**config.mk**
```make
export PLATFORM = ihp-sg13g2
export DESIGN_NAME = filter_bank_sequencer
export DESIGN_NICKNAME = d
export VERILOG_FILES = /design/src/rtl/filter_bank_sequencer.sv
export SDC_FILE = /design/constraint.sdc
export NUM_CORES = 1
export LEC_CHECK = 0
export ABC_CLOCK_PERIOD_IN_PS = 1700
export BUFFER_PORTS_ARGS = -buffer_cell sg13g2_buf_2
export CORE_MARGIN = 30
export CORE_UTILIZATION = 45
export DETAILED_ROUTE_END_ITERATION = 10
export PLACE_DENSITY = 0.68
export RECOVER_POWER = 50
export SETUP_SLACK_MARGIN = 0.5
export SYNTH_ARGS = -nofsm -noshare
export SYNTH_HDL_FRONTEND = slang
export SYNTH_SLANG_ARGS = --single-unit
```
**constraint.sdc**
```tcl
create_clock -name clk -period 1.7 [get_ports clk]
set_clock_uncertainty 0.2 [all_clocks]
set_input_delay 0.34 -clock clk [delete_from_list [all_inputs] [get_ports clk]]
set_output_delay 0.34 -clock clk [all_outputs]
set_load 0.02 [all_outputs]
```
**src/rtl/filter_bank_sequencer.sv**
```systemverilog
// Frame sequencer for the 13-channel note filter bank: accepts one sample per frame,
// walks every tap through the sample buffer and coefficient ROM, then latches the sums.
module filter_bank_sequencer #(
  parameter int NUM_TAPS = 174,
  parameter int TAP_AW   = 8,
  parameter int BUF_AW   = 8,
  parameter int ROM_LAT  = 1
) (
  input  logic              clk,
  input  logic              resetn,
  input  logic              sample_valid,
  input  logic [31:0]       sample_in,
  output logic              sample_ready,
  output logic              buf_wr_en,
  output logic [BUF_AW-1:0] buf_wr_addr,
  output logic [31:0]       buf_wr_data,
  output logic [BUF_AW-1:0] buf_rd_addr,
  output logic [TAP_AW-1:0] coeff_addr,
  output logic              acc_clr,
  output logic              acc_en,
  output logic              mask_zero,
  output logic              result_latch,
  output logic [15:0]       frame_cnt
);

  typedef enum logic [1:0] {S_IDLE, S_RUN, S_DRAIN, S_LATCH} state_t;

  localparam int                FILL_W     = $clog2(NUM_TAPS + 1);
  localparam logic [TAP_AW-1:0] TAP_LAST   = TAP_AW'(NUM_TAPS - 1);
  localparam logic [FILL_W-1:0] FILL_MAX   = FILL_W'(NUM_TAPS);
  localparam logic [1:0]        DRAIN_LAST = 2'((ROM_LAT > 0) ? (ROM_LAT - 1) : 0);

  state_t              state_q, state_d;
  logic [BUF_AW-1:0]   wr_ptr_q, wr_ptr_d;
  logic [BUF_AW-1:0]   base_q, base_d;
  logic [FILL_W-1:0]   fill_q, fill_d;
  logic [TAP_AW-1:0]   tap_q, tap_d;
  logic [1:0]          drain_q, drain_d;
  logic [15:0]         frame_cnt_q, frame_cnt_d;
  logic [TAP_AW-1:0]   coeff_hold_q, coeff_hold_d;
  logic [BUF_AW-1:0]   rd_hold_q, rd_hold_d;

  logic                accept_s;
  logic                issue_s;
  logic                mask_s;
  logic                latch_s;
  logic [BUF_AW-1:0]   rd_addr_s;
  logic                pipe_en_s;
  logic                pipe_mask_s;

  // Tap k reads sample n-k, which only exists once fill > k.
  assign rd_addr_s = base_q - BUF_AW'(tap_q);
  assign mask_s    = (32'(tap_q) >= 32'(fill_q));

  always_comb begin
    state_d      = state_q;
    wr_ptr_d     = wr_ptr_q;
    base_d       = base_q;
    fill_d       = fill_q;
    tap_d        = tap_q;
    drain_d      = drain_q;
    frame_cnt_d  = frame_cnt_q;
    coeff_hold_d = coeff_hold_q;
    rd_hold_d    = rd_hold_q;
    accept_s     = 1'b0;
    issue_s      = 1'b0;
    latch_s      = 1'b0;
    case (state_q)
      S_IDLE: begin
        if (sample_valid) begin
          accept_s = 1'b1;
          base_d   = wr_ptr_q;
          wr_ptr_d = wr_ptr_q + BUF_AW'(1);
          fill_d   = (fill_q < FILL_MAX) ? (fill_q + FILL_W'(1)) : fill_q;
          tap_d    = '0;
          state_d  = S_RUN;
        end else begin
          state_d = S_IDLE;
        end
      end
      S_RUN: begin
        issue_s      = 1'b1;
        coeff_hold_d = tap_q;
        rd_hold_d    = rd_addr_s;
        tap_d        = tap_q + TAP_AW'(1);
        drain_d      = 2'd0;
        if (tap_q == TAP_LAST) begin
          state_d = (ROM_LAT > 0) ? S_DRAIN : S_LATCH;
        end else begin
          state_d = S_RUN;
        end
      end
      S_DRAIN: begin
        if (drain_q == DRAIN_LAST) begin
          state_d = S_LATCH;
        end else begin
          drain_d = drain_q + 2'd1;
        end
      end
      S_LATCH: begin
        latch_s     = 1'b1;
        frame_cnt_d = frame_cnt_q + 16'd1;
        state_d     = S_IDLE;
      end
      default: state_d = S_IDLE;
    endcase
  end

  always_ff @(posedge clk) begin
    if (!resetn) begin
      state_q      <= S_IDLE;
      wr_ptr_q     <= '0;
      base_q       <= '0;
      fill_q       <= '0;
      tap_q        <= '0;
      drain_q      <= 2'd0;
      frame_cnt_q  <= 16'd0;
      coeff_hold_q <= '0;
      rd_hold_q    <= '0;
    end else begin
      state_q      <= state_d;
      wr_ptr_q     <= wr_ptr_d;
      base_q       <= base_d;
      fill_q       <= fill_d;
      tap_q        <= tap_d;
      drain_q      <= drain_d;
      frame_cnt_q  <= frame_cnt_d;
      coeff_hold_q <= coeff_hold_d;
      rd_hold_q    <= rd_hold_d;
    end
  end

  // Issue/mask pair delayed to line up with the products reaching the accumulators.
  if (ROM_LAT == 0) begin : g_nolat
    assign pipe_en_s   = issue_s;
    assign pipe_mask_s = mask_s;
  end else begin : g_lat
    logic [ROM_LAT-1:0] en_pipe_q, en_pipe_d;
    logic [ROM_LAT-1:0] mask_pipe_q, mask_pipe_d;

    always_comb begin
      en_pipe_d      = en_pipe_q << 1;
      en_pipe_d[0]   = issue_s;
      mask_pipe_d    = mask_pipe_q << 1;
      mask_pipe_d[0] = mask_s;
    end

    always_ff @(posedge clk) begin
      if (!resetn) begin
        en_pipe_q   <= '0;
        mask_pipe_q <= '0;
      end else begin
        en_pipe_q   <= en_pipe_d;
        mask_pipe_q <= mask_pipe_d;
      end
    end

    assign pipe_en_s   = en_pipe_q[ROM_LAT-1];
    assign pipe_mask_s = mask_pipe_q[ROM_LAT-1];
  end

  assign sample_ready = resetn & (state_q == S_IDLE);
  assign buf_wr_en    = resetn & accept_s;
  assign acc_clr      = resetn & accept_s;
  assign buf_wr_addr  = resetn ? wr_ptr_q : '0;
  assign buf_wr_data  = resetn ? sample_in : 32'd0;
  assign buf_rd_addr  = !resetn ? '0 : (issue_s ? rd_addr_s : rd_hold_q);
  assign coeff_addr   = !resetn ? '0 : (issue_s ? tap_q : coeff_hold_q);
  assign acc_en       = resetn & pipe_en_s;
  assign mask_zero    = resetn & pipe_en_s & pipe_mask_s;
  assign result_latch = resetn & latch_s;
  assign frame_cnt    = resetn ? frame_cnt_q : 16'd0;

endmodule

```
# After elaboration in Yosys (flattened, before gate mapping)
# Cells that the tools add are included.
# W data, S select, Z words.
# word_totals
register_bits	70
inputBits	35
elab_cells	58
# classes
addsub	6
magnitude_cmp	2
eq_ne	7
muxes	19
n_bitwise	5
n_reduce_logical	8
# ops
op	count
$mux W8	6
$mux W32	1
$add A8 B1 Y8 const B	3
$add A16 B1 Y16 const B	1
$mux W16	1
$pmux W8 S2	1
$eq A8 B8 Y1 const B	1
$ge A8 B8 Y1	1
$lt A8 B8 Y1 const B	1
$pmux W2 S4	1
$sub A8 B8 Y8	1
$mux W2	3
$ne A2 B2 Y1 const B	3
$reduce_and A2 Y1	3
$and A1 B1 Y1	5
$mux W1	5
$eq A2 B2 Y1 const B	2
$logic_not A2 Y1	2
$pmux W2 S2	1
$reduce_bool A2 Y1	2
$reduce_and A3 Y1	1
$add A2 B1 Y2 const B	1
$eq A2 B1 Y1 const B	1

# Longest topological paths before layout
# Gate-level depths: netlist (run 1).
# logic_depth
ltp_word	4
ltp_mapped	9

# Least setup slack after synthesis (run 1)
# No wires, ideal clock.
# synth_path
kind	input to output
startpoint	input port resetn
endpoint	output port buf_wr_en
arrival_time_ps	1179
required_ps	1160
slack_ps	-19
path_stages	6
cell_sequence	buf_1 inv_1 buf_1 buf_1 nor2_1 buf_1
# synth_via
elab_chain_len	1
# synth_lines
element	line_no	text
from (decl)	10	input logic resetn,
$and A1 B1 Y1	n/a	
to (decl)	14	output logic buf_wr_en,
# Every way passes these cells.

# Worst setup path after layout (run 1)
# layout_path
startpoint	register base_q[3]
endpoint	register rd_hold_q[4]
# layout_via
elab_chain_len	1
# layout_lines
element	line_no	text
from (decl)	35	logic [BUF_AW-1:0] base_q, base_d;
from (signal assigned)	123	base_q <= base_d;
$sub A8 B8 Y8	52	assign rd_addr_s = base_q - BUF_AW'(tap_q);
to (signal assigned)	129	rd_hold_q <= rd_hold_d;
to (decl)	41	logic [BUF_AW-1:0] rd_hold_q, rd_hold_d;
# Every way passes these cells.
# A chain may end at the register's enable or synchronous reset.

==> results of run 1 <==
==> cells by family after synthesis <==
kind of cell              Yosys count  share of synthesized area [%]
buffers and inverters              57                           6.29
xor gates and xnor gates           41                           7.94
other                               1                         0.0968
and+or+nand+nor                   256                           29.0
muxes                               1                          0.242
AOI/OAI and AO/OA                  82                           10.6
DFF                                70                           45.8
==> routing by layer <==
| layer | up-vias | routed length (um) | track usage, % | part of all wire, % |
|---|---|---|---|---|
| Metal4 | 2 | 1060 | 0.0123 | 4.5 |
| Metal5 | - | 3 | 0 | 0.013 |
| Metal1 | 2372 | - | - | - |
| Metal2 | 2215 | 12800 | 20.2 | 54 |
| Metal3 | 157 | 9810 | 12.3 | 41 |
==> through the flow <==
stage               worst slack [ns]  util (%)
CTS                           -0.277      76.6
floorplan                      0.122         -
global placement              0.0495      56.1
detailed placement           0.00103      56.1
global route                  -0.468      79.3
finish                        -0.359      79.3
==> worst max path at each step <==
stage	startpoint	end	slack (ns)	cells after the start
6_report	base_q[3]$_SDFFE_PN0P_	rd_hold_q[4]$_SDFFE_PN0P_	-0.36	20
4_1_cts	base_q[1]$_SDFFE_PN0P_	buf_rd_addr[6]	-0.28	8
3_3_place_gp	base_q[3]$_SDFFE_PN0P_	buf_rd_addr[6]	0.05	8
5_1_grt	base_q[3]$_SDFFE_PN0P_	rd_hold_q[4]$_SDFFE_PN0P_	-0.47	20
3_5_place_dp	base_q[1]$_SDFFE_PN0P_	buf_rd_addr[6]	0.001	8
2_1_floorplan	tap_q[0]$_SDFFE_PN0P_	buf_rd_addr[7]	0.12	8
==> what timing repair did <==
item / CTS / global route
setup endpoints to repair: 135 / 134
pin swaps: 66 / 40
resized for setup: 238 / 64
endpoints found under the hold margin: 1 / 1
setup buffers: 121 / 25
==> worst register-to-register path, delay by kind of cell (launching register included) <==
kind	cells	stage delay (ns)
DFF	1	0.19
and+or+nand+nor	2	0.22
buffers and inverters	14	0.99
xor gates and xnor gates	1	0.08
AOI/OAI and AO/OA	3	0.25
==> synth_stat cells, drive strengths merged, types with 2 or more instances <==
library cell	count
nor2	64
nand2b	9
nand3b	2
o21ai	18
nor3	10
and4	6
and2	72
nor2b	8
a22oi	9
nand3	15
inv	13
a21oi	46
xor2	17
dfrbpq	70
xnor2	24
a221oi	3
buf	44
nand2	58
nand4	11
a21o	6
==> final cells by class <==
class	count	area (um2)	area share, %
Clock buffer	17	392	2.99
Tie cell	70	508	3.87
Multi-Input combinational cell	380	4020	30.7
Timing Repair Buffer	313	4540	34.6
Clock inverter	10	54.4	0.415
Inverter	13	114	0.872
Sequential cell	70	3480	26.5
==> sequential cells by signal, summed over array words and instances (netlist names) <==
name	count
state_q	2
fill_q	8
g_lat.mask_pipe_q	1
wr_ptr_q	8
drain_q	2
coeff_hold_q	8
frame_cnt_q	16
base_q	8
rd_hold_q	8
tap_q	8
g_lat.en_pipe_q	1
==> power by group <==
group	switching, mW	internal [mW]
registers	0.0151	2.28
logic	0.331	0.390
clock network	0.504	0.727
==> impl_metrics.ini, run 1 <==
[final_layout]
antenna_cells = 0
drive_above_1_share_pct = 40.0
final_cell_mix = buf_1, buf_8, tiehi
areaGrowthSynthToFinish_pct = 74.9
final_area_um2 = 13100
nFillCells = 588
fin_nets = 900
fin_cells = 873
final_common_cell = buf_1

[timing]
maxSlewHeadroom_pct = 90.3
fin_setup_tns_ns = -8.38
worst_hold_slack_ns = -0.0161
worst_pin_slew_ns = 0.244
drv_fanout = 1
report.final.slew_viol_count = 0
rsz0062_at_grt = yes
min_period_ns = 2.06
fmax_ghz = 0.486
finalSetupViolations = 44
fin_ws_ns = -0.359
hold_viol = 1
finalCritPeriodShare_pct = 121

[floorplanning]
die_h_um = 189
coreArea_um2 = 16500
fp.dieArea_um2 = 35700
die_w_um = 189
placementRows = 34
nWellTaps = 0
ios = 113
start_util_pct = 45.3

[worst_setup_path]
end_kind = register
cp_slowest_cell = dfrbpq_2
critPathTopFamily = buffers and inverters
r2r_setup_slack_ns = -0.36
critPathBufInv = 14
critPathMaxStageDelay_ns = 0.19
cp.required_ns = 1.72
path_max_fanout = 4
cp-start-kind = register
worstSetupPathType = register to register
crit_arrival_ns = 2.08
reg2reg_to = rd_hold_q[4]$_SDFFE_PN0P_
cp_common_cell = buf_1
reg2reg_from = base_q[3]$_SDFFE_PN0P_
rr_worst_depth = 20
crit_path_cell_trace = nor2b_2, buf_1, buf_1, a21oi_1, a21oi_2, xnor2_1, o21ai_1, buf_1, buf_1, buf_1, buf_1, buf_1, buf_1, buf_1, buf_1, buf_1, buf_1, buf_1, buf_1, and2_1

[place]
dpl_cell_area_um2 = 9280
io_buffers = 112
place_inst = 700
gp_congestion = 0.597
post-dp-hpwl_mm = 14.1

[cts]
cts.path.max_buffers = 2
clk_pin_slew_ns = 0.04
clk_latency_ns = 0.34
clockRootBuffer = buf_4
cts.sinks = 70
cts_tree = done
h-tree-depth = 4
cts_buffers = 17

[grt]
grt_pass1_wl_mm = 32.3
antenna_found_initial = 0
grt_overflow_total = 0
grt_max_degree = 17
grt_pass1_vias = 4609
grtUsageTotal_pct = 7.92

[min_path]
hp-start = resetn
hold_end = g_lat.en_pipe_q$_SDFF_PN0_
holdCritPathClass = primary input to register
hold_depth = 3

[route]
drtPass1Iterations = 4
drt_iter0_drc = 289
routedWlPerCell_um = 27.1
via_count = 4746
viasPerCell = 5.44
ant_nets = 0
drc_errors = 0
wl_mm = 23.7

[synth]
synth_flop_cell = dfrbpq_1
synthCells = 508
ys_types = 28
syn-cell-area_um2 = 7500
yosysWarnings = 1
yosys.area.top_type = dfrbpq_1
synthTopCellsByArea = dfrbpq_1, and2_1, nor2_1, nand2_1, a21oi_1
yosysSeqAreaShare_pct = 45.8
avgSynthCellArea_um2 = 14.8
ys_seq_elements = 70
synth_top_cell_area_share_pct = 45.8

[flow_run]
max_cap_violations = 0

[power]
p_per_area_nw_per_um2 = 324
p_total_mw = 4.25
vdd_drop_max_v = 0.00954
leakage_nw = 375

[outcome]
status = complete, but fails checks
violations = negative hold slack, max-fanout violations, negative setup slack
No activity file was read; power rests on OpenSTA's default activity.
==> inputs of run 2 (changes only) <==
ABC_CLOCK_PERIOD_IN_PS = 2000   (was 1700)
RECOVER_POWER = 25   (was 50)
clock period = 2 ns   (was 1.7 ns; I/O delays follow)
==> run 2 against run 1 <==
Net effect:
- non-clock buffer count is 31 lower
- the flow finishes with violations (max-fanout violations, negative setup slack)
- final area is 14% lower
- largest cell class is now multi-input gates
- first-iteration DRC count is 28% lower
==> impl_metrics.ini, run 2 (synthesis results as in run 1) <==
[timing]
fin_ws_ns = -0.0940
fmax_ghz = 0.478
min_period_ns = 2.09
finalCritPeriodShare_pct = 105
rsz0062_at_grt = yes
hold_viol = 0
drv_fanout = 1
report.final.slew_viol_count = 0
maxSlewHeadroom_pct = 86.6
finalSetupViolations = 8
worst_hold_slack_ns = 0.0742
worst_pin_slew_ns = 0.336

[cts]
clockRootBuffer = buf_4
clk_pin_slew_ns = 0.03
cts_buffers = 17
cts.path.max_buffers = 2
h-tree-depth = 4
cts.sinks = 70
cts_tree = done
clk_latency_ns = 0.33
holdBufCountCts = 0

[floorplanning]
ios = 113
nWellTaps = 0
die_w_um = 189
placementRows = 34
coreArea_um2 = 16500
die_h_um = 189
start_util_pct = 45.3
fp.dieArea_um2 = 35700

[power]
p_per_area_nw_per_um2 = 302
leakage_nw = 413
p_total_mw = 3.40
vdd_drop_max_v = 0.00862

[final_layout]
antenna_cells = 0
drive_above_1_share_pct = 29.2
largest_register_ffs = 16
final_area_um2 = 11300
top_register = frame_cnt_q
fin_util_pct = 68.3
final_common_cell = buf_1
final_cell_mix = buf_1, buf_2, tiehi
fin_nets = 869
areaGrowthSynthToFinish_pct = 50.7
nFillCells = 793

[route]
wl_metal2_mm = 11.8
route.metal4.wl_um = 509
ant_nets = 0
drtPass1Iterations = 4
wl_metal3_mm = 7.84
routedWlPerCell_um = 24.0
drt_iter0_drc = 209
dr.max_layer_used = Metal4
via_count = 4381
wl_mm = 20.2
viasPerCell = 5.20
drc_errors = 0

[flow_run]
max_cap_violations = 0

[worst_setup_path]
cp-start-kind = register
crit_path_cell_trace = nor2b_2, buf_2, nor3_2, a221oi_1, buf_2, o21ai_1, mux2_1, a21oi_2, buf_8
cp_common_cell = buf_2
reg2reg_from = base_q[1]$_SDFFE_PN0P_
crit_arrival_ns = 1.49
startpoint = base_q[3]$_SDFFE_PN0P_
cp.required_ns = 1.40
critPathTopFamily = buffers and inverters
path_max_fanout = 6
cp_slowest_cell = mux2_1
critPathBufInv = 3
end_kind = primary output
worstSetupPathType = register to primary output
critPathMaxStageDelay_ns = 0.21

[grt]
grtUsageTotal_pct = 7.18
grt_overflow_total = 0
grt_max_degree = 17
grt_pass1_wl_mm = 29.2
grt_pass1_vias = 4249
antenna_found_initial = 0

[place]
gp_congestion = 0.571
dpl_cell_area_um2 = 9140
post-dp-hpwl_mm = 14.5
io_buffers = 112
pre_cts_ws_ns = 0.197

[outcome]
status = complete, but fails checks
violations = max-fanout violations, negative setup slack

[min_path]
hp-start = resetn
holdCritPathClass = primary input to register
-- run 2: cell count changes in the layout (fill, tap and decap cells not counted), sizes merged --
| cell | delta |
|---|---|
| buf | -30 |
| dlygate4sd2 | -1 |
-- run 2: report_power, final --
part	switching, mW	internal (mW)
registers	0.0154	1.94
clock network	0.400	0.617
logic	0.230	0.206
total	0.646	2.76
-- run 2: repair_timing --
action | 4_1_cts | 5_1_grt
pin swaps | 42 | 42
setup buffers | 84 | 35
endpoints found under the hold margin | 0 | 0
setup endpoints to repair | 81 | 59
gates resized for setup | 96 | 62
-- run 2: per-stage QoR --
| stage | TNS (ns) | std cells |
|---|---|---|
| after floorplan | 0 | 577 |
| after CTS | -0.0461 | 807 |
| after global placement | 0 | 695 |
| final | -0.420 | 842 |
| after global routing | -1.74 | 842 |
| after detailed placement | 0 | 696 |
-- run 2: final cells by class --
type	count	area [um2]	share of cell area, %
inverters	13	78.0	0.691
clock buffers	17	392	3.47
tie cells	70	508	4.50
flip-flops and latches	70	3440	30.5
repair buffers	282	2910	25.8
multi-input cells	380	3910	34.6
clock inverters	10	54.4	0.482
-- run 2: routing by layer --
| layer | vias to the layer above | global-route usage (%) |
|---|---|---|
| Metal2 | 1994 | 19.2 |
| Metal5 | - | 0 |
| Metal3 | 83 | 10.4 |
| Metal4 | 0 | 0.0123 |
| Metal1 | 2304 | - |
-- run 2: worst register-to-register path: stages (launching register included) --
cell,delay (ns)
dfrbpq_2,0.20
nand2b_2,0.12
a21oi_2,0.09
buf_2,0.10
a21oi_2,0.05
xnor2_1,0.10
o21ai_1,0.12
buf_1,0.10
buf_1,0.07
buf_1,0.06
buf_1,0.07
buf_1,0.08
buf_1,0.08
buf_1,0.07
buf_1,0.07
buf_1,0.08
buf_1,0.08
buf_1,0.07
buf_1,0.07
and2_1,0.08
-- run 2: worst paths after layout --
kind | endpoint | slack [ns] | cells after the start
worst max register to register | rd_hold_q[4]$_SDFFE_PN0P_ | -0.08 | 19
worst max-delay path | buf_rd_addr[6] | -0.09 | 9
worst min-delay path | g_lat.en_pipe_q$_SDFF_PN0_ | 0.07 | 3
worst min register to register | rd_hold_q[1]$_SDFFE_PN0P_ | 0.11 | 2
